This design was run with modified .lib files in place of the original ASAP7 PDK's. Gate delays, capacitances and power were changed (see the excerpt below), so these are not the results of the original ASAP7. The PDK's .lef, .gds and wire RC files are unchanged.

$ cat src/rtl/turn_arbiter_if.sv
// Board/AI/game_fsm handshake bundle for turn_arbiter.
// master = environment side, slave = arbiter side.
interface turn_arbiter_if;
  logic       new_game;
  logic [3:0] p_tick;
  logic       p_confirm;
  logic [3:0] ai_tick;
  logic       ai_done;
  logic [1:0] winner;
  logic       ai_start;
  logic       mv_valid;
  logic [3:0] mv_pos;
  logic [1:0] mv_who;
  logic       player_turn;
  logic [3:0] move_cnt;
  logic       game_over;
  logic       err_illegal;
  logic       p_timeout;
  logic       ai_fault;

  modport master (
    output new_game, p_tick, p_confirm, ai_tick, ai_done, winner,
    input  ai_start, mv_valid, mv_pos, mv_who, player_turn, move_cnt,
           game_over, err_illegal, p_timeout, ai_fault
  );

  modport slave (
    input  new_game, p_tick, p_confirm, ai_tick, ai_done, winner,
    output ai_start, mv_valid, mv_pos, mv_who, player_turn, move_cnt,
           game_over, err_illegal, p_timeout, ai_fault
  );
endinterface

$ cat src/rtl/turn_arbiter.sv
// Turn sequencer between player input, ai_agent and game_fsm: legality via a
// shadow occupancy mask, player timeout / AI watchdog with lowest-free fallback.
module turn_arbiter #(
  parameter int PLAYER_FIRST = 1,
  parameter int P_TIMEOUT    = 1000,
  parameter int AI_TIMEOUT   = 200,
  parameter int SETTLE       = 2
) (
  input logic          clk,
  input logic          rst,
  turn_arbiter_if.slave bus
);
  typedef enum logic [2:0] {P_WAIT, AI_REQ, AI_WAIT, ISSUE, SETTLING, DONE} state_t;
  typedef struct packed {
    logic [3:0] pos;
    logic [1:0] who;
  } move_t;

  localparam logic [1:0]    WHO_P = 2'b01;
  localparam logic [1:0]    WHO_A = 2'b10;
  localparam int            SW    = $clog2(SETTLE + 1);
  localparam logic [SW-1:0] S_LIM = SW'(SETTLE - 1);
  localparam logic [15:0]   P_LIM = 16'(P_TIMEOUT - 1);
  localparam logic [15:0]   A_LIM = 16'(AI_TIMEOUT - 1);
  localparam state_t        START = (PLAYER_FIRST != 0) ? P_WAIT : AI_REQ;

  state_t        st, nxt;
  logic [15:0]   timer_q, timer_d;
  logic [SW-1:0] set_q, set_d;
  logic [8:0]    mask_q, mask_d;
  logic [3:0]    cnt_q, cnt_d;
  move_t         pend_q, pend_d, mv_q, mv_d;
  logic ai_start_q, ai_start_d, mv_valid_q, mv_valid_d, pt_q, pt_d, go_q, go_d;
  logic err_q, err_d, pto_q, pto_d, fault_q, fault_d;

  // Indices 9..15 read as occupied so one lookup covers both legality rules.
  logic [15:0] occ;
  logic        p_legal, ai_legal;
  logic [3:0]  free;

  assign occ      = {7'h7f, mask_q};
  assign p_legal  = !occ[bus.p_tick];
  assign ai_legal = !occ[bus.ai_tick];

  always_comb begin
    free = 4'd0;
    for (int i = 8; i >= 0; i--)
      if (!mask_q[i]) free = 4'(i);
  end

  always_comb begin
    nxt = st;  timer_d = 16'd0;  set_d = set_q;  mask_d = mask_q;  cnt_d = cnt_q;
    pend_d = pend_q;  mv_d = mv_q;
    mv_valid_d = 1'b0;  err_d = 1'b0;  pto_d = 1'b0;  fault_d = 1'b0;
    case (st)
      P_WAIT: begin
        timer_d = timer_q + 16'd1;
        if (bus.p_confirm && p_legal) begin
          nxt = ISSUE;  pend_d.pos = bus.p_tick;  pend_d.who = WHO_P;
        end else begin
          err_d = bus.p_confirm;
          if (P_TIMEOUT != 0 && timer_q == P_LIM) begin
            nxt = ISSUE;  pend_d.pos = free;  pend_d.who = WHO_P;  pto_d = 1'b1;
          end
        end
      end
      // Holds an extra cycle when entered straight from reset so ai_start still pulses.
      AI_REQ: if (ai_start_q) nxt = AI_WAIT;
      AI_WAIT: begin
        timer_d = timer_q + 16'd1;
        if (bus.ai_done || timer_q == A_LIM) begin
          nxt = ISSUE;  pend_d.who = WHO_A;
          if (bus.ai_done && ai_legal) pend_d.pos = bus.ai_tick;
          else begin pend_d.pos = free;  fault_d = 1'b1; end
        end
      end
      ISSUE: begin
        mv_valid_d = 1'b1;  mv_d = pend_q;
        mask_d = mask_q | (9'd1 << pend_q.pos);
        cnt_d  = cnt_q + 4'd1;
        set_d  = '0;  nxt = SETTLING;
      end
      SETTLING: begin
        if (set_q == S_LIM) begin
          if (bus.winner != 2'b00 || cnt_q == 4'd9) nxt = DONE;
          else if (mv_q.who == WHO_P)              nxt = AI_REQ;
          else                                     nxt = P_WAIT;
        end else set_d = set_q + SW'(1);
      end
      DONE:    nxt = DONE;
      default: nxt = START;
    endcase
    ai_start_d = (nxt == AI_REQ) && !ai_start_q;
    pt_d       = (nxt == P_WAIT);
    go_d       = (nxt == DONE);
  end

  always_ff @(posedge clk) begin
    if (rst || bus.new_game) st <= START;
    else                     st <= nxt;
  end

  always_ff @(posedge clk) begin
    if (rst || bus.new_game) begin
      timer_q <= '0;  set_q <= '0;  mask_q <= '0;  cnt_q <= '0;
      pend_q <= '0;  mv_q <= '0;
      ai_start_q <= 1'b0;  mv_valid_q <= 1'b0;  pt_q <= 1'(PLAYER_FIRST != 0);
      go_q <= 1'b0;  err_q <= 1'b0;  pto_q <= 1'b0;  fault_q <= 1'b0;
    end else begin
      timer_q <= timer_d;  set_q <= set_d;  mask_q <= mask_d;  cnt_q <= cnt_d;
      pend_q <= pend_d;  mv_q <= mv_d;
      ai_start_q <= ai_start_d;  mv_valid_q <= mv_valid_d;  pt_q <= pt_d;
      go_q <= go_d;  err_q <= err_d;  pto_q <= pto_d;  fault_q <= fault_d;
    end
  end

  assign bus.ai_start    = ai_start_q;
  assign bus.mv_valid    = mv_valid_q;
  assign bus.mv_pos      = mv_q.pos;
  assign bus.mv_who      = mv_q.who;
  assign bus.player_turn = pt_q;
  assign bus.move_cnt    = cnt_q;
  assign bus.game_over   = go_q;
  assign bus.err_illegal = err_q;
  assign bus.p_timeout   = pto_q;
  assign bus.ai_fault    = fault_q;
endmodule

$ cat src/flat_wrapper.sv
// flat-port wrapper written by rule: the top's interface ports become plain ports
module turn_arbiter_flat 
#(
  parameter int PLAYER_FIRST = 1,
  parameter int P_TIMEOUT    = 1000,
  parameter int AI_TIMEOUT   = 200,
  parameter int SETTLE       = 2
)
  (clk, rst, bus_new_game, bus_p_tick, bus_p_confirm, bus_ai_tick, bus_ai_done, bus_winner, bus_ai_start, bus_mv_valid, bus_mv_pos, bus_mv_who, bus_player_turn, bus_move_cnt, bus_game_over, bus_err_illegal, bus_p_timeout, bus_ai_fault);
  turn_arbiter_if bus_i ();
  input logic clk;
  input logic rst;
  input wire logic [$bits(bus_i.new_game)-1:0] bus_new_game;
  input wire logic [$bits(bus_i.p_tick)-1:0] bus_p_tick;
  input wire logic [$bits(bus_i.p_confirm)-1:0] bus_p_confirm;
  input wire logic [$bits(bus_i.ai_tick)-1:0] bus_ai_tick;
  input wire logic [$bits(bus_i.ai_done)-1:0] bus_ai_done;
  input wire logic [$bits(bus_i.winner)-1:0] bus_winner;
  output wire logic [$bits(bus_i.ai_start)-1:0] bus_ai_start;
  output wire logic [$bits(bus_i.mv_valid)-1:0] bus_mv_valid;
  output wire logic [$bits(bus_i.mv_pos)-1:0] bus_mv_pos;
  output wire logic [$bits(bus_i.mv_who)-1:0] bus_mv_who;
  output wire logic [$bits(bus_i.player_turn)-1:0] bus_player_turn;
  output wire logic [$bits(bus_i.move_cnt)-1:0] bus_move_cnt;
  output wire logic [$bits(bus_i.game_over)-1:0] bus_game_over;
  output wire logic [$bits(bus_i.err_illegal)-1:0] bus_err_illegal;
  output wire logic [$bits(bus_i.p_timeout)-1:0] bus_p_timeout;
  output wire logic [$bits(bus_i.ai_fault)-1:0] bus_ai_fault;
  assign bus_i.new_game = bus_new_game;
  assign bus_i.p_tick = bus_p_tick;
  assign bus_i.p_confirm = bus_p_confirm;
  assign bus_i.ai_tick = bus_ai_tick;
  assign bus_i.ai_done = bus_ai_done;
  assign bus_i.winner = bus_winner;
  assign bus_ai_start = bus_i.ai_start;
  assign bus_mv_valid = bus_i.mv_valid;
  assign bus_mv_pos = bus_i.mv_pos;
  assign bus_mv_who = bus_i.mv_who;
  assign bus_player_turn = bus_i.player_turn;
  assign bus_move_cnt = bus_i.move_cnt;
  assign bus_game_over = bus_i.game_over;
  assign bus_err_illegal = bus_i.err_illegal;
  assign bus_p_timeout = bus_i.p_timeout;
  assign bus_ai_fault = bus_i.ai_fault;
  turn_arbiter #(.PLAYER_FIRST(PLAYER_FIRST), .P_TIMEOUT(P_TIMEOUT), .AI_TIMEOUT(AI_TIMEOUT), .SETTLE(SETTLE)) u_core (.clk(clk), .rst(rst), .bus(bus_i));
endmodule
$ cat config.mk
export PLATFORM = asap7
export DESIGN_NAME = turn_arbiter_flat
export DESIGN_NICKNAME = d
export VERILOG_FILES = /design/src/rtl/turn_arbiter_if.sv /design/src/rtl/turn_arbiter.sv /design/src/flat_wrapper.sv
export SDC_FILE = /design/constraint.sdc
export NUM_CORES = 1
export LEC_CHECK = 0
export BC_NLDM_LIB_FILES = /design/modified/asap7sc7p5t_AO_RVT_FF_nldm_211120.lib /design/modified/asap7sc7p5t_INVBUF_RVT_FF_nldm_220122.lib /design/modified/asap7sc7p5t_OA_RVT_FF_nldm_211120.lib /design/modified/asap7sc7p5t_SIMPLE_RVT_FF_nldm_211120.lib /design/modified/asap7sc7p5t_SEQ_RVT_FF_nldm_220123.lib
export BUFFER_PORTS_ARGS = -buffer_cell BUFx2_ASAP7_75t_R
export CORE_MARGIN = 1.5
export CORE_UTILIZATION = 40
export CORNER = BC
export DETAILED_ROUTE_END_ITERATION = 16
export MAX_ROUTING_LAYER = M5
export SYNTH_ARGS = -nofsm -noshare
export SYNTH_HDL_FRONTEND = slang
export SYNTH_SLANG_ARGS = --single-unit
$ cat constraint.sdc
# times in ps, capacitances in fF
create_clock -name clk -period 270 [get_ports clk]
set_input_delay 27 -clock clk [delete_from_list [all_inputs] [get_ports clk]]
set_output_delay 27 -clock clk [all_outputs]
set_load 5 [all_outputs]
$ cat asap7_excerpts/config.mk
# From asap7/config.mk (excerpt)
# A value set with ?= is a default, which the design's own settings replace.
export DONT_USE_CELLS          = *x1p*_ASAP7* *xp*_ASAP7*
export DONT_USE_CELLS          += SDF* ICG*
export PLACE_DENSITY ?= 0.60
export MIN_ROUTING_LAYER       ?= M2
export MIN_CLK_ROUTING_LAYER   ?= M4
export MAX_ROUTING_LAYER       ?= M7
$ cat asap7_excerpts/tech.lef
# From asap7/lef/asap7_tech_1x_201209.lef (excerpt)
LAYER M1
  TYPE ROUTING ;
  DIRECTION VERTICAL ;
  PITCH 0.036 ;
  WIDTH 0.018 ;
END M1
LAYER M2
  TYPE ROUTING ;
  DIRECTION HORIZONTAL ;
  WIDTH 0.018 ;
  PITCH 0.045 0.036 ;
END M2
LAYER M3
  TYPE ROUTING ;
  DIRECTION VERTICAL ;
  PITCH 0.036 ;
  WIDTH 0.018 ;
END M3
LAYER M4
  TYPE ROUTING ;
  DIRECTION HORIZONTAL ;
  PITCH 0.048 ;
  WIDTH 0.024 ;
END M4
LAYER M5
  TYPE ROUTING ;
  DIRECTION VERTICAL ;
  PITCH 0.048 ;
  WIDTH 0.024 ;
END M5
LAYER M6
  TYPE ROUTING ;
  DIRECTION HORIZONTAL ;
  PITCH 0.064 ;
  WIDTH 0.032 ;
END M6
LAYER M7
  TYPE ROUTING ;
  DIRECTION VERTICAL ;
  PITCH 0.064 ;
  WIDTH 0.032 ;
  TYPE ROUTING ;
  DIRECTION VERTICAL ;
END M7
# From asap7/lef/asap7sc7p5t_28_R_1x_220121a.lef (excerpt)
SITE asap7sc7p5t
  CLASS CORE ;
  SIZE 0.054 BY 0.270 ;
END asap7sc7p5t
$ cat asap7_excerpts/setRC.tcl
# From asap7/setRC.tcl (excerpt)
# kohm/um and fF/um, for estimates until the routed wires are extracted.
set_layer_rc -layer M2 -resistance 4.62311E-02 -capacitance 1.84542E-01
set_layer_rc -layer M3 -resistance 3.63251E-02 -capacitance 1.53955E-01
set_layer_rc -layer M4 -resistance 2.03083E-02 -capacitance 1.89434E-01
set_layer_rc -layer M5 -resistance 1.93005E-02 -capacitance 1.71593E-01
set_layer_rc -layer M6 -resistance 1.18619E-02 -capacitance 1.76146E-01
set_layer_rc -layer M7 -resistance 1.25311E-02 -capacitance 1.47030E-01
set_wire_rc -signal -resistance 3.23151E-02 -capacitance 1.73323E-01
set_wire_rc -clock -resistance 5.13971E-02 -capacitance 1.44549E-01
$ cat asap7_excerpts/modified/cells.lib
/* modified .lib (not the original values) */
/* Excerpt of the modified library that the flow read. It holds, for a selection of cell families,
   the type with the most instances after synthesis (run 1). It also covers part of the worst setup
   path after layout (run 1). Delay tables are given for some arcs of that path, cut to the rows and
   columns near its slews and loads. Further tables are examples, with their first few index points
   only. Units and nominal conditions, the same in each file, are given once. Other cells,
   attributes and tables are omitted. */
/* /design/modified/asap7sc7p5t_AO_RVT_FF_nldm_211120.lib (modified) */
library (asap7sc7p5t_AO_RVT_FF_nldm_211120) {
  delay_model : table_lookup;
  capacitive_load_unit (1,ff);
  leakage_power_unit : "1pW";
  time_unit : "1ps";
  voltage_unit : "1V";
  nom_voltage : 0.77;
  lu_table_template (delay_template_7x7_x1) {
    variable_1 : input_net_transition;
    variable_2 : total_output_net_capacitance;
  }
  cell (AO21x1_ASAP7_75t_R) {
    area : 0.08748;
    leakage_power () {
      value : 136.145;
    }
    pin (Y) {
      direction : output;
      function : "(A1 * A2) + (B)";
      max_capacitance : 46.08;
      timing () {
        related_pin : "A1";
        timing_sense : positive_unate;
        timing_type : combinational;
        cell_rise (delay_template_7x7_x1) {
          index_1 ("5, 10");
          index_2 ("0.72, 1.44");
          values ( \
            "15.2588, 18.0737", \
            "16.3453, 19.1648" \
          );
        }
      }
    }
    pin (A1) {
      direction : input;
      capacitance : 0.545607;
    }
    pin (A2) {
      direction : input;
      capacitance : 0.558072;
    }
    pin (B) {
      direction : input;
      capacitance : 0.558327;
    }
  }
}
/* /design/modified/asap7sc7p5t_INVBUF_RVT_FF_nldm_220122.lib (modified) */
library (asap7sc7p5t_INVBUF_RVT_FF_nldm_211120) {
  lu_table_template (delay_template_7x7_x1) {
    variable_1 : input_net_transition;
    variable_2 : total_output_net_capacitance;
  }
  power_lut_template (power_template_7x7_x1) {
    variable_1 : input_transition_time;
    variable_2 : total_output_net_capacitance;
  }
  cell (BUFx2_ASAP7_75t_R) {
    area : 0.0729;
    leakage_power () {
      value : 98.2858;
    }
    pin (Y) {
      direction : output;
      function : "A";
      max_capacitance : 92.16;
      timing () {
        related_pin : "A";
        timing_sense : positive_unate;
        timing_type : combinational;
        cell_rise (delay_template_7x7_x1) {
          index_1 ("5, 10, 20");
          index_2 ("1.44, 2.88");
          values ( \
            "13.603, 16.0545", \
            "15.2375, 17.6828", \
            "18.1342, 20.5642" \
          );
        }
      }
      internal_power () {
        related_pin : "A";
        rise_power (power_template_7x7_x1) {
          index_1 ("5, 10");
          index_2 ("1.44, 2.88");
          values ( \
            "0.243332, 0.254436", \
            "0.236048, 0.245717" \
          );
        }
      }
    }
    pin (A) {
      direction : input;
      capacitance : 0.525108;
    }
  }
  cell (INVx1_ASAP7_75t_R) {
    area : 0.04374;
    leakage_power () {
      value : 44.6842;
    }
    pin (Y) {
      direction : output;
      function : "!A";
      max_capacitance : 46.08;
      timing () {
        related_pin : "A";
        timing_sense : negative_unate;
        timing_type : combinational;
        cell_rise (delay_template_7x7_x1) {
          index_1 ("5, 10, 20");
          index_2 ("0.72, 1.44, 2.88");
          values ( \
            "3.96401, 5.47127, 8.42272", \
            "5.09206, 6.75476, 9.69291", \
            "6.68848, 8.89704, 12.3772" \
          );
        }
      }
    }
    pin (A) {
      direction : input;
      capacitance : 0.50595;
    }
  }
}
/* /design/modified/asap7sc7p5t_OA_RVT_FF_nldm_211120.lib (modified) */
library (asap7sc7p5t_OA_RVT_FF_nldm_211120) {
  lu_table_template (delay_template_7x7_x1) {
    variable_1 : input_net_transition;
    variable_2 : total_output_net_capacitance;
  }
  cell (OA21x2_ASAP7_75t_R) {
    area : 0.10206;
    leakage_power () {
      value : 191.797;
    }
    pin (Y) {
      direction : output;
      function : "(A1 * B) + (A2 * B)";
      max_capacitance : 92.16;
      timing () {
        related_pin : "A1";
        timing_sense : positive_unate;
        timing_type : combinational;
        cell_rise (delay_template_7x7_x1) {
          index_1 ("5, 10, 20");
          index_2 ("1.44, 2.88, 5.76");
          values ( \
            "20.6719, 24.0166, 29.7458", \
            "22.6035, 25.949, 31.6737", \
            "26.3069, 29.6179, 35.331" \
          );
        }
      }
    }
    pin (A1) {
      direction : input;
      capacitance : 0.525603;
    }
    pin (A2) {
      direction : input;
      capacitance : 0.551216;
    }
    pin (B) {
      direction : input;
      capacitance : 0.540873;
    }
  }
}
/* /design/modified/asap7sc7p5t_SIMPLE_RVT_FF_nldm_211120.lib (modified) */
library (asap7sc7p5t_SIMPLE_RVT_FF_nldm_250407) {
  lu_table_template (delay_template_7x7) {
    variable_1 : input_net_transition;
    variable_2 : total_output_net_capacitance;
  }
  power_lut_template (power_template_7x7) {
    variable_1 : input_transition_time;
    variable_2 : total_output_net_capacitance;
  }
  cell (AND2x2_ASAP7_75t_R) {
    area : 0.08748;
    cell_leakage_power : 100.528;
    leakage_power () {
      value : 100.528;
    }
    pin (Y) {
      direction : output;
      function : "(A * B)";
      max_capacitance : 92.16;
      timing () {
        related_pin : "B";
        timing_sense : positive_unate;
        timing_type : combinational;
        cell_rise (delay_template_7x7) {
          index_1 ("5, 10");
          index_2 ("1.44, 2.88");
          values ( \
            "12.6608, 14.8457", \
            "13.9264, 16.1019" \
          );
        }
      }
    }
    pin (A) {
      direction : input;
      capacitance : 0.378903;
    }
    pin (B) {
      direction : input;
      capacitance : 0.386597;
    }
  }
  cell (NAND2x1_ASAP7_75t_R) {
    area : 0.08748;
    cell_leakage_power : 143.125;
    leakage_power () {
      value : 143.125;
    }
    pin (Y) {
      direction : output;
      function : "(!A) + (!B)";
      max_capacitance : 46.08;
      timing () {
        related_pin : "A";
        timing_sense : negative_unate;
        timing_type : combinational;
        cell_rise (delay_template_7x7) {
          index_1 ("5, 10");
          index_2 ("0.72, 1.44, 2.88");
          values ( \
            "7.13454, 8.97662, 12.5574", \
            "8.64246, 10.4955, 14.1007" \
          );
        }
      }
      internal_power () {
        related_pin : "B";
        rise_power (power_template_7x7) {
          index_1 ("5, 10, 20");
          index_2 ("0.72, 1.44, 2.88");
          values ( \
            "0.243452, 0.266172, 0.28696", \
            "0.222043, 0.241755, 0.264682", \
            "0.214474, 0.226266, 0.242087" \
          );
        }
      }
    }
    pin (A) {
      direction : input;
      capacitance : 0.949502;
    }
    pin (B) {
      direction : input;
      capacitance : 0.950884;
    }
  }
  cell (NOR2x1_ASAP7_75t_R) {
    area : 0.08748;
    cell_leakage_power : 93.5807;
    leakage_power () {
      value : 93.5807;
    }
    pin (Y) {
      direction : output;
      function : "(!A * !B)";
      max_capacitance : 46.08;
      timing () {
        related_pin : "A";
        timing_sense : negative_unate;
        timing_type : combinational;
        cell_rise (delay_template_7x7) {
          index_1 ("5, 10, 20");
          index_2 ("0.72, 1.44");
          values ( \
            "8.51189, 10.8817", \
            "10.0408, 12.4863", \
            "12.0106, 14.9263" \
          );
        }
      }
    }
    pin (A) {
      direction : input;
      capacitance : 0.773502;
    }
    pin (B) {
      direction : input;
      capacitance : 0.783975;
    }
  }
  cell (OR2x2_ASAP7_75t_R) {
    area : 0.08748;
    pin (Y) {
      direction : output;
      function : "(A) + (B)";
      max_capacitance : 92.16;
      timing () {
        related_pin : "A";
        timing_sense : positive_unate;
        timing_type : combinational;
        cell_fall (delay_template_7x7) {
          index_1 ("10, 20, 40");
          index_2 ("1.44, 2.88, 5.76");
          values ( \
            "21.9015, 24.9213, 29.9653", \
            "24.6504, 27.6714, 32.7098", \
            "28.8815, 32.0031, 37.179" \
          );
        }
      }
    }
    pin (A) {
      direction : input;
      capacitance : 0.38466;
    }
    pin (B) {
      direction : input;
      capacitance : 0.383268;
    }
  }
  cell (OR3x1_ASAP7_75t_R) {
    area : 0.08748;
    cell_leakage_power : 133.236;
    leakage_power () {
      value : 133.236;
    }
    pin (Y) {
      direction : output;
      function : "(A) + (B) + (C)";
      max_capacitance : 46.08;
    }
    pin (A) {
      direction : input;
      capacitance : 0.437976;
    }
    pin (B) {
      direction : input;
      capacitance : 0.410835;
    }
    pin (C) {
      direction : input;
      capacitance : 0.433;
    }
  }
  cell (OR4x1_ASAP7_75t_R) {
    area : 0.10206;
    pin (Y) {
      direction : output;
      function : "(A) + (B) + (C) + (D)";
      max_capacitance : 46.08;
      timing () {
        related_pin : "A";
        timing_sense : positive_unate;
        timing_type : combinational;
        cell_fall (delay_template_7x7) {
          index_1 ("10, 20");
          index_2 ("0.72, 1.44, 2.88");
          values ( \
            "27.9814, 31.5223, 37.3017", \
            "31.3082, 34.8319, 40.6054" \
          );
        }
      }
    }
    pin (A) {
      direction : input;
      capacitance : 0.440143;
    }
    pin (B) {
      direction : input;
      capacitance : 0.411142;
    }
    pin (C) {
      direction : input;
      capacitance : 0.410264;
    }
    pin (D) {
      direction : input;
      capacitance : 0.422397;
    }
  }
  cell (OR5x1_ASAP7_75t_R) {
    area : 0.11664;
    pin (Y) {
      direction : output;
      function : "(A) + (B) + (C) + (D) + (E)";
      max_capacitance : 46.08;
      timing () {
        related_pin : "D";
        timing_sense : positive_unate;
        timing_type : combinational;
        cell_fall (delay_template_7x7) {
          index_1 ("10, 20, 40");
          index_2 ("0.72, 1.44, 2.88");
          values ( \
            "39.297, 43.2042, 49.5311", \
            "41.3306, 45.2377, 51.561", \
            "44.7623, 48.7049, 55.0632" \
          );
        }
      }
    }
    pin (A) {
      direction : input;
      capacitance : 0.380118;
    }
    pin (B) {
      direction : input;
      capacitance : 0.35006;
    }
    pin (C) {
      direction : input;
      capacitance : 0.348718;
    }
    pin (D) {
      direction : input;
      capacitance : 0.34899;
    }
    pin (E) {
      direction : input;
      capacitance : 0.376305;
    }
  }
  cell (XOR2x2_ASAP7_75t_R) {
    area : 0.16038;
    cell_leakage_power : 179.801;
    leakage_power () {
      value : 179.801;
    }
    pin (Y) {
      direction : output;
      function : "(A * !B) + (!A * B)";
      max_capacitance : 92.16;
      timing () {
        related_pin : "A";
        timing_sense : non_unate;
        timing_type : combinational;
        cell_rise (delay_template_7x7) {
          index_1 ("10, 20");
          index_2 ("1.44, 2.88");
          values ( \
            "29.7045, 32.8354", \
            "32.7901, 35.9236" \
          );
        }
      }
    }
    pin (A) {
      direction : input;
      capacitance : 0.886285;
    }
    pin (B) {
      direction : input;
      capacitance : 0.962749;
    }
  }
}
/* /design/modified/asap7sc7p5t_SEQ_RVT_FF_nldm_220123.lib (modified) */
library (asap7sc7p5t_SEQ_RVT_FF_nldm_220123) {
  lu_table_template (delay_template_7x7) {
    variable_1 : input_net_transition;
    variable_2 : total_output_net_capacitance;
  }
  power_lut_template (passive_power_template_7x1) {
    variable_1 : input_transition_time;
  }
  cell (DFFHQNx1_ASAP7_75t_R) {
    area : 0.2916;
    leakage_power () {
      value : 296.875;
    }
    pin (QN) {
      direction : output;
      function : "IQN";
      max_capacitance : 46.08;
      timing () {
        related_pin : "CLK";
        timing_sense : non_unate;
        timing_type : rising_edge;
        cell_fall (delay_template_7x7) {
          index_1 ("20, 40, 80");
          index_2 ("0.72, 1.44");
          values ( \
            "48.1285, 52.8437", \
            "53.319, 58.0197", \
            "60.1445, 64.8492" \
          );
        }
      }
    }
    pin (CLK) {
      direction : input;
      capacitance : 0.459369;
      internal_power () {
        when : "(!D * !QN)";
        fall_power (passive_power_template_7x1) {
          index_1 ("5, 10, 20");
          values ( \
            "0.781034, 0.774729, 0.769118" \
          );
        }
      }
    }
    pin (D) {
      direction : input;
      capacitance : 0.546788;
    }
    ff (IQN,IQNN) {
      clocked_on : "CLK";
      next_state : "!D";
    }
  }
}
The following results are with the modified .lib, not the original.
* After elaboration in Yosys (flattened, before gate mapping) *
Cells that the tools add are included.

cells by class
  $add $sub $neg = 3
  $lt $le $gt $ge = 2
  eq/ne operators = 15
  shifts and indexed selects = 1
  multiplexer cells = 31
  bitwise gates (word level) = 5
  reductions and logical operators = 20

operators by type and width
  kind                   number
  $mux 4                 10
  $mux 3                 6
  $mux 6                 3
  $pmux 3 s6             1
  $add 16x1->16 const B  1
  $eq 16x10->1 const B   1
  $eq 16x8->1 const B    1
  $pmux 6 s2             1
  $lt 4x5->1 const B     2
  $eq 3x3->1 const B     3
  $or 9x9->9             1
  $shl 1x4->9 const A    1
  $bmux 1 s4             2
  $eq 3x1->1 const B     2
  $eq 3x2->1 const B     2
  $logic_not 3->1        2
  $mux 1                 6
  $reduce_bool 2->1      3
  $reduce_or 3->1        2
  $add 4x1->4 const B    1
  $eq 2x1->1 const B     2
  $eq 4x4->1 const B     1
  $not 1->1              4
  $pmux 2 s2             1
  other kinds (11)       18

word-level totals
  register bits = 53
  output and inout port bits = 17

* Longest topological paths before layout *
Gate-level depths: netlist (run 1).

  depth in word-level cells = 12
  mapped depth = 9

* Least setup slack after synthesis (run 1) *
Ideal clock, no wire load.

  path kind = reg-to-reg
  from = register u_core.timer_q[0]
  to = register u_core.timer_q[15]
  setup time = 19.7 ps
  arrival time = 295.2 ps
  setup slack = -44.8 ps
  cell stages (with the launch flop) = 8
  path buffers = 0
  cells stage by stage = DFFHQNx1 > OR5x1 > OR4x1 > OR4x1 > OR4x1 > OR2x2 > XOR2x2 > AND2x2

on the way
  word-level cells in the longest chain between the ends = 1

ends and longest elaborated chain
  element                   line                                    source
  start: declaration        turn_arbiter.sv:28                      logic [15:0] timer_q, timer_d;
  start signal: assignment  turn_arbiter.sv:110                     timer_q <= timer_d; set_q <= set_d; mask_q <= mask_d; cnt_q <= cnt_d;
  $add 16x1->16             turn_arbiter.sv:57, turn_arbiter.sv:70

Every way passes these cells.
A chain may end at the register's enable or synchronous reset.

* Final worst setup path (run 1) *
  from = register u_core.timer_q[3]
  to = register u_core.timer_q[15]

The elaborated chain is that of the path after synthesis.

* Use of the excerpt's cells after synthesis (run 1) *
cells by type
  cell type         number  total area (µm²)
  DFFHQNx1          53      15.455
  INVx1             43      1.881
  BUFx2             39      2.843
  NAND2x1           25      2.187
  AND2x2            22      1.925
  AO21x1            15      1.312
  NOR2x1            15      1.312
  OR3x1             14      1.225
  OA21x2            12      1.225
  OR2x2             11      0.962
  OR4x1             6       0.612
  XOR2x2            3       0.481
  OR5x1             2       0.233
  other types (19)  83      9.754
  total             343     41.407

* Worst setup path after layout (run 1), arc by arc *
Extracted parasitics: loads include the wires, and delays are computed at the effective capacitance, not at the whole load.

start of the path
  path kind = reg-to-reg
  launch clock arrival = 44.5 ps

arcs
  cell type  pins       transitions   input wire delay (ps)  input transition (ps)  load (fF)  cell delay (ps)  output arrival (ps)
  DFFHQNx1   CLK -> QN  rise -> fall  0.0                    34.5                   1.05       54.0             98.5
  OR5x1      D -> Y     fall -> fall  0.0                    19.5                   1.28       44.2             142.7
  OR4x1      A -> Y     fall -> fall  0.2                    17.7                   1.24       33.0             175.9
  OR4x1      A -> Y     fall -> fall  0.1                    16.0                   1.28       32.7             208.7
  OR4x1      A -> Y     fall -> fall  0.1                    16.4                   1.11       32.0             240.8
  OR2x2      A -> Y     fall -> fall  0.1                    15.0                   1.45       23.3             264.1
  XOR2x2     A -> Y     fall -> rise  0.1                    10.4                   0.40       27.6             291.8
  AND2x2     B -> Y     rise -> rise  0.0                    7.4                    0.66       12.1             303.9

end of the path
  arrival time = 303.9 ps
  data required time = 305.3 ps
  setup slack = 1.4 ps

The following results are with the modified .lib, not the original.
==> flow_summary.ini, run 1 <==
[outcome]
status = complete, no violations

[worst_setup_path]
cp_common_cell = OR4x1
crit_path_max_fanout = 2
arrival_ps = 304
critical_path.max_stage_delay_ps = 54
path_cells = OR5x1 -> OR4x1 -> OR4x1 -> OR4x1 -> OR2x2 -> XOR2x2 -> AND2x2
cp-startpoint = u_core.timer_q[3]
crit_slowest_cell = DFFHQNx1
ff2ff_path_depth = 7
critPathKind = flop to flop
end_kind = flop
cp.buffers_inverters = 0
crit_family = simple AND/OR/NAND/NOR gates
r2r_start = u_core.timer_q[3]
startpoint_type = flop
cp.required_ps = 305
crit_cells = 7

[die]
design.core.area_um2 = 101
initial_core_util_pct = 40.8
die_w_um = 13.2
ioPinCount = 32
placementRows = 37
dieArea_um2 = 174
die_h_um = 13.2

[synth]
synth_compound_area_share_pct = 20.3
syn_area_um2 = 41.4
yosys.cell_types.count = 32
synth_xor_area_share_pct = 1.94
synth_comb_area_leader = simple AND/OR/NAND/NOR gates
synth-simple-area-share_pct = 28.7
avgSynthCellArea_um2 = 0.121
synthesis.instances = 343
synth_fa_ha_area_share_pct = 0
yosysWarnings = 1
yosysSeqAreaShare_pct = 37.3
synth_nets = 358
synth_seq_cells = 53

[sta]
min_period_ps = 269
clock_skew_ps = 4.44
finalSetupTns_ps = 0
worstMarginPinSlew_ps = 106
rsz0062_at_grt = yes
timing.final.crit_share_pct = 99.5
max_freq_mhz = 3720
max-slew-margin-rel_pct = 66.8
drv_slew = 0
fin_ws_ps = 1.39
final-hold-violation-count = 0
final-setup-viol-count = 0

[pwr]
design_power_total_uw = 537
p_leak_nw = 47.8
peakVddDrop_uv = 4470
power_density_mw_per_mm2 = 11700

[clock_network]
cts_root_buf = BUFx2
clock_latency_ps = 45
numCtsBuffers = 5
cts_resized = 0
cts_setup_buffers = 0
path_clk_slew_ps = 36
htree_levels = 2
cts_tree = done
cts_buffer_depth = 2
cts.sinks = 53

[grt]
grt_use_m4_pct = 1.60
grt_max_degree = 24
grt_pass1_wl_mm = 1.20
grt-busiest-layer = M2
grt_pass1_vias = 2570
grt_use_total_pct = 6.71
grt_util_m2_pct = 12.3
overflow = 0
m3_usage_pct = 9.57

[detailed_routing]
ant_nets = 0
vias = 2786
first_iter_violations = 20
post_drt_wl_per_cell_um = 1.65
vias_per_cell = 6.33
routed_wl_um = 726
route.detailed.drc = 0
first_pass_iters = 4

[placement]
gp_congestion = 0.564
port-buffer-count = 31
place_hpwl_um = 576
dp_slack_ps = 0.435
placed_area_um2 = 44.5

[min_path]
hp-start = bus_p_confirm
min_path_type = input pin to flop
hold_depth = 4

[run]
cap_violations = 0

[cells_and_area]
register_area_um2 = 15.5
final_nets = 380
drive_above_1_share_pct = 35.0
antenna_cells = 0
area_delta_synth_final_pct = 10.4
final_area_um2 = 45.7
multi_input_area_um2 = 21.1
fillCellCount = 546
stage by stage:
stage | hold slack (ps) | std cells | utilization, %
global placement | 36.7 | 427 | 43.9
global route | 6.37 | 440 | 45.1
CTS | 7.71 | 440 | 45.1
finish | 8.74 | 440 | 45.1
floorplan | 33.3 | 343 | -
detailed placement | 36.8 | 427 | 43.9
registers in the layout, summed over array words and instances (netlist names):
signal / count
u_core.bus.ai_fault: 1
u_core.bus.ai_start: 1
u_core.bus.err_illegal: 1
u_core.bus.game_over: 1
u_core.bus.move_cnt: 4
u_core.bus.mv_pos: 4
u_core.bus.mv_valid: 1
u_core.bus.mv_who: 2
u_core.bus.p_timeout: 1
u_core.bus.player_turn: 1
u_core.mask_q: 9
u_core.pend_q: 6
u_core.set_q: 2
u_core.st: 3
u_core.timer_q: 16
layout make-up:
class | count | area share (%)
multi-input cells | 207 | 46.2
repair buffers | 55 | 9.37
flip-flops and latches | 53 | 33.8
clock buffers | 6 | 1.50
inverters | 43 | 4.11
clock inverters | 2 | 0.319
well taps | 74 | 4.72
final timing paths:
check,end,slack [ps]
setup / recovery,u_core.timer_q[15],1
hold / removal,u_core.bus.err_illegal,9
setup reg to reg,u_core.timer_q[15],1
hold reg to reg,u_core.bus.ai_start,44
what timing repair did:
action	in CTS	in global routing
hold buffers	5	0
endpoints found under the setup margin	0	1
endpoints found under the hold margin	3	0
cells in the final DEF (no fill, tap or decap), types with 6 or more instances in the layout:
cell,n
NOR2x1,15
DFFHQNx1,53
INVx1,43
OR3x1,14
OR4x1,6
NAND2x1,25
OA211x2,10
AND2x2,22
OAI21x1,9
BUFx2,41
OA21x2,12
AND3x1,22
BUFx3,19
AND4x1,11
AO21x1,15
OR2x2,11
synth_stat cells:
cell type	count	area (um^2)
NOR3x1	1	0.160
AND2x2	22	1.92
XNOR2x2	2	0.321
OR2x2	11	0.962
OA31x2	1	0.219
OR4x1	6	0.612
OA33x2	2	0.292
AND5x1	2	0.233
OA221x2	1	0.233
AO21x1	15	1.31
AO33x2	1	0.146
AOI211x1	4	0.700
OA21x2	12	1.22
OAI22x1	2	0.292
XOR2x2	3	0.481
AND4x1	11	1.12
AO221x1	2	0.292
AO22x1	2	0.262
AOI21x1	4	0.467
BUFx2	39	2.84
AO32x1	4	0.467
OR3x1	14	1.22
OAI21x1	9	1.05
OA211x2	10	1.17
NOR2x1	15	1.31
INVx1	43	1.88
OR5x1	2	0.233
AND3x1	22	1.92
BUFx4f	1	0.117
NAND2x1	25	2.19
DFFHQNx1	53	15.5
AOI22x1	2	0.292
worst min-delay path: cells and delay by family:
family | cells | cell delay, ps
simple gates | 1 | 9
buf+inv | 3 | 37
cell families (layout without fill, tap and decap cells):
| kind of cell | Yosys count | after routing |
|---|---|---|
| XOR/XNOR | 5 | 5 |
| AO/OA/AOI/OAI | 71 | 71 |
| buffers and inverters | 83 | 106 |
| flip-flops | 53 | 53 |
| AND/OR/NAND/NOR | 131 | 131 |
power by group:
| group | switching [mW] | internal, mW | total [mW] |
|---|---|---|---|
| logic | 0.0271 | 0.0303 | 0.0575 |
| clock network | 0.0908 | 0.0675 | 0.158 |
| registers | 0.00212 | 0.319 | 0.321 |
| total | 0.120 | 0.417 | 0.537 |
metal layers:
| layer | vias up | routed length [um] |
|---|---|---|
| M5 | 0 | 22 |
| M6 | 0 | 0 |
| M1 | 1187 | - |
| M7 | - | 0 |
| M4 | 20 | 39 |
| M3 | 108 | 336 |
| M2 | 1471 | 328 |
No activity file was read; power rests on OpenSTA's default activity.
==> inputs of run 2 (changes only) <==
BUFFER_PORTS_ARGS = -buffer_cell BUFx3_ASAP7_75t_R   (was -buffer_cell BUFx2_ASAP7_75t_R)
The following results are with the modified .lib, not the original.
==> flow_summary.ini, run 2 (same netlist as run 1, synthesis figures left out) <==
[outcome]
status = complete, but fails checks
failed_checks = setup timing

[pwr]
p_int_uw = 452
power_frac_seq_pct = 56.3
peakVddDrop_uv = 4260
design_power_total_uw = 571
pwr-share-clk_pct = 33.2
switchingPower_uw = 119
comb_power_share_pct = 10.5
switching_share_pct = 20.8
p_leak_nw = 49.3
power_density_mw_per_mm2 = 12300

[worst_setup_path]
crit_slowest_cell = DFFHQNx1
ff2ff_path_depth = 7
cp.required_ps = 305
end_kind = flop
arrival_ps = 306
r2r_start = u_core.timer_q[1]
critPathKind = flop to flop
critical_path.max_stage_delay_ps = 56
path_cells = OR5x1 -> OR4x1 -> OR4x1 -> OR4x1 -> OR2x2 -> XOR2x2 -> AND2x2
startpoint_type = flop
timing.rr.end = u_core.timer_q[15]
cp_common_cell = OR4x1
r2r_slack_ps = -2
cp.buffers_inverters = 0
crit_family = simple AND/OR/NAND/NOR gates
crit_path_max_fanout = 2

[clock_network]
numCtsBuffers = 5
clock_latency_ps = 45
cts_resized = 0
cts_tree = done
cts_root_buf = BUFx2
path_clk_slew_ps = 36
cts.sinks = 53
htree_levels = 2
cts_buffer_depth = 2

[sta]
rsz0062_at_grt = yes
clock_skew_ps = 4.64
timing.final.crit_share_pct = 101
min_period_ps = 272
max_freq_mhz = 3680
drv_slew = 0
fin_ws_ps = -1.55
max-slew-margin-rel_pct = 66.7
final-setup-viol-count = 1
final-hold-violation-count = 0
worstMarginPinSlew_ps = 107

[cells_and_area]
largest_reg_flops = 16
reg_top3 = u_core.timer_q: 16 flops, u_core.mask_q: 9 flops, u_core.pend_q: 6 flops
final_util_pct = 45.8
drive_above_1_share_pct = 34.9
final_common_cell = DFFHQNx1
fillCellCount = 548
layoutNonFillerInstCount = 441
most-common-layout-cells = DFFHQNx1, BUFx3, INVx1, NAND2x1
area_delta_synth_final_pct = 12.3
final_nets = 381
antenna_cells = 0
top_register = u_core.timer_q

[detailed_routing]
route.detailed.drc = 0
vias = 2781
ant_nets = 0
first_pass_iters = 4
vias_per_cell = 6.31
first_iter_violations = 57
routed_wl_um = 735
post_drt_wl_per_cell_um = 1.67

[grt]
grt_pass1_vias = 2626
grt_use_total_pct = 6.83
grt_pass1_wl_mm = 1.23
overflow = 0
grt_max_degree = 24

[die]
die_w_um = 13.2
initial_core_util_pct = 40.8
ioPinCount = 32
design.core.area_um2 = 101
dieArea_um2 = 174
die_h_um = 13.2
placementRows = 37

[run]
cap_violations = 0

[min_path]
min_path_type = input pin to flop
hp-start = bus_p_confirm
hold_end = u_core.bus.err_illegal
hold_depth = 4

[placement]
dpl.cell_count = 427
place_hpwl_um = 580
port-buffer-count = 31
gp_congestion = 0.558
dp_slack_ps = -0.348
-- run 2: routing by layer --
metal | GRT usage (%) | up-vias | wire, um
M6 | - | 0 | 0
M1 | - | 1189 | -
M7 | - | - | 0
M3 | 10.2 | 91 | 351
M2 | 12.3 | 1476 | 329
M4 | 1.46 | 25 | 36
M5 | 1.50 | 0 | 18
-- run 2: worst max-delay path by stage --
stage                    endpoint  slack (ps)  cells past startpoint         startpoint
6_report       u_core.timer_q[15]          -2                      7  u_core.timer_q[1]
5_1_grt        u_core.timer_q[15]          -9                      7  u_core.timer_q[1]
4_1_cts        u_core.timer_q[15]        -0.9                      7  u_core.timer_q[4]
3_5_place_dp   u_core.timer_q[15]        -0.3                      7  u_core.timer_q[4]
3_3_place_gp   u_core.timer_q[15]           3                      7  u_core.timer_q[4]
2_1_floorplan  u_core.timer_q[15]         -39                      7  u_core.timer_q[0]
-- run 2: area by class of cell --
class                   instances  area, um^2  share of cell area (%)
clock buffers                   7        1.01                    2.16
clock inverters                 1      0.0437                  0.0941
well taps                      74        2.16                    4.64
repair buffers                 56        4.83                    10.4
flip-flops and latches         53        15.5                    33.2
inverters                      43        1.88                    4.05
multi-input cells             207        21.1                    45.4
-- run 2: timing repair --
action / 4_1_cts / 5_1_grt
pin swaps: 0 / 1
hold buffers: 5 / 0
endpoints found under the hold margin: 3 / 0
setup buffers: 0 / 1
setup endpoints to repair: 1 / 1
-- run 2: power groups by stage --
stage                     Combinational (mW)  Sequential [mW]  Clock [mW]
after detailed placement              0.0584            0.334           0
final                                 0.0598            0.321       0.190
after CTS                             0.0600            0.321       0.194
after global routing                  0.0627            0.322       0.199
after global placement                0.0583            0.334           0
after floorplan                       0.0459            0.333           0
-- run 2: stage by stage --
stage	setup TNS, ps	hold WS, ps	cell area, um^2
2_1_floorplan	-75.0	33.3	41.5
3_3_place_gp	0	35.4	45.0
3_5_place_dp	-0.348	35.5	45.0
4_1_cts	-0.896	6.45	46.4
5_1_grt	-8.67	5.77	46.5
6_report	-1.55	7.64	46.5
-- run 2: worst reg2reg max path, stage by stage, from the launching register on --
cell	delay, ps
DFFHQNx1	56
OR5x1	45
OR4x1	33
OR4x1	33
OR4x1	32
OR2x2	23
XOR2x2	28
AND2x2	12
==> inputs of run 3 (changes only) <==
CORE_UTILIZATION = 30   (was 40)
The following results are with the modified .lib, not the original.
==> flow_summary.ini, run 3 (same netlist as run 1, synthesis figures left out) <==
[worst_setup_path]
startpoint_type = flop
crit_path_max_fanout = 2
critPathKind = flop to flop
crit_family = simple AND/OR/NAND/NOR gates
arrival_ps = 306
cp.required_ps = 310
critical_path.max_stage_delay_ps = 52
cp.buffers_inverters = 0
path_cells = OR5x1 -> OR4x1 -> OR4x1 -> OR4x1 -> OR2x2 -> XOR2x2 -> AND2x2
cp_common_cell = OR4x1
crit_slowest_cell = DFFHQNx1
end_kind = flop

[clock_network]
cts_tree = done
numCtsBuffers = 5
cts_root_buf = BUFx4
cts.sinks = 53
clock_latency_ps = 47
cts_buffer_depth = 2
path_clk_slew_ps = 23
htree_levels = 2

[cells_and_area]
fillCellCount = 643
drive_above_1_share_pct = 34.9
reg_top3 = u_core.timer_q: 16 flops, u_core.mask_q: 9 flops, u_core.pend_q: 6 flops
area_delta_synth_final_pct = 12.4
largest_reg_flops = 16
antenna_cells = 0
most-common-layout-cells = DFFHQNx1, BUFx3, INVx1, NAND2x1
final_common_cell = DFFHQNx1
final_area_um2 = 46.5
top_register = u_core.timer_q
final_nets = 381

[die]
ioPinCount = 32
dieArea_um2 = 218
placementRows = 43
initial_core_util_pct = 30.4
die_h_um = 14.7
design.core.area_um2 = 136
die_w_um = 14.7

[sta]
min_period_ps = 266
worstMarginPinSlew_ps = 128
final-hold-violation-count = 0
fin_ws_ps = 3.58
final-setup-viol-count = 0
drv_slew = 0
finalSetupTns_ps = 0
rsz0062_at_grt = yes
max-slew-margin-rel_pct = 60.1
clock_skew_ps = 3.59
max_freq_mhz = 3750
timing.final.crit_share_pct = 98.7

[pwr]
power_density_mw_per_mm2 = 11300
peakVddDrop_uv = 3560
p_leak_nw = 49.1

[placement]
place_hpwl_um = 581
dp_slack_ps = -2.49
placed_area_um2 = 45.2
port-buffer-count = 31
gp_congestion = 0.549

[detailed_routing]
routed_wl_um = 745
ant_nets = 0
m3WireLength_um = 367
post_drt_wl_per_cell_um = 1.64
vias_per_cell = 6.19
first_iter_violations = 35
wl_m2_um = 325
wl_m4_um = 34
vias = 2805
first_pass_iters = 4
route.detailed.drc = 0

[min_path]
min_path_type = input pin to flop

[grt]
grt_use_total_pct = 5.54
overflow = 0
grt_max_degree = 28
grt_pass1_vias = 2616
grt_pass1_wl_mm = 1.21

[run]
cap_violations = 0

[outcome]
status = complete, no violations
-- run 3: changes by cell type in the layout (fill, tap and decap cells not counted), sizes merged --
| cell | before | now |
|---|---|---|
| INV | 44 | 46 |
| BUF | 63 | 61 |
-- run 3: worst reg2reg max path, stage by stage, from the launching register on --
cell      delay (ps)
DFFHQNx1          52
OR5x1             46
OR4x1             34
OR4x1             32
OR4x1             32
OR2x2             24
XOR2x2            28
AND2x2            12
-- run 3: stage by stage --
step,utilization [%],power (mW),instances,hold slack [ps]
2_1_floorplan,-,0.379,343,33.3
3_3_place_gp,33.3,0.392,438,35.6
3_5_place_dp,33.3,0.392,438,35.9
4_1_cts,34.1,0.529,451,7.54
5_1_grt,34.2,0.540,453,6.84
6_report,34.2,0.526,453,8.06
-- run 3: power breakdown --
| part | total [mW] | internal (mW) | switching, mW | leakage, nW |
|---|---|---|---|---|
| Clock | 0.146 | 0.0552 | 0.0906 | 0.676 |
| Combinational | 0.0594 | 0.0321 | 0.0273 | 31.2 |
| Sequential | 0.321 | 0.318 | 0.00219 | 17.1 |
-- run 3: path summary, 6_finish.rpt --
path | endpoint | slack (ps) | startpoint | cells past startpoint
hold reg to reg | u_core.bus.ai_start | 43 | u_core.bus.ai_start | 1
setup reg to reg | u_core.timer_q[15] | 4 | u_core.timer_q[4] | 7
setup / recovery | u_core.timer_q[15] | 4 | u_core.timer_q[4] | 7
hold / removal | u_core.bus.err_illegal | 8 | bus_p_confirm | 4
-- run 3: repair_timing --
| item | in CTS | in global routing |
|---|---|---|
| hold endpoints to repair | 3 | 0 |
| hold buffers | 5 | 0 |
| setup buffers | 0 | 2 |
| setup endpoints to repair | 0 | 1 |
| resized for setup | 0 | 0 |
-- run 3: layout make-up --
cell class | count | area (um^2) | area share [%]
clock inverter | 3 | 0.248 | 0.533
timing repair buffer | 56 | 4.83 | 10.4
inverter | 43 | 1.88 | 4.04
multi-input combinational | 207 | 21.1 | 45.4
sequential | 53 | 15.5 | 33.2
clock buffer | 5 | 0.510 | 1.10
tap | 86 | 2.51 | 5.39
-- run 3: per-layer routing --
layer,vias up,share of wire [%],global-route usage [%]
M7,-,0,-
M5,0,2.4,1.17
M6,0,0,-
M1,1189,-,-
M2,1499,44,9.72
M4,22,4.6,1.31
M3,95,49,8.46
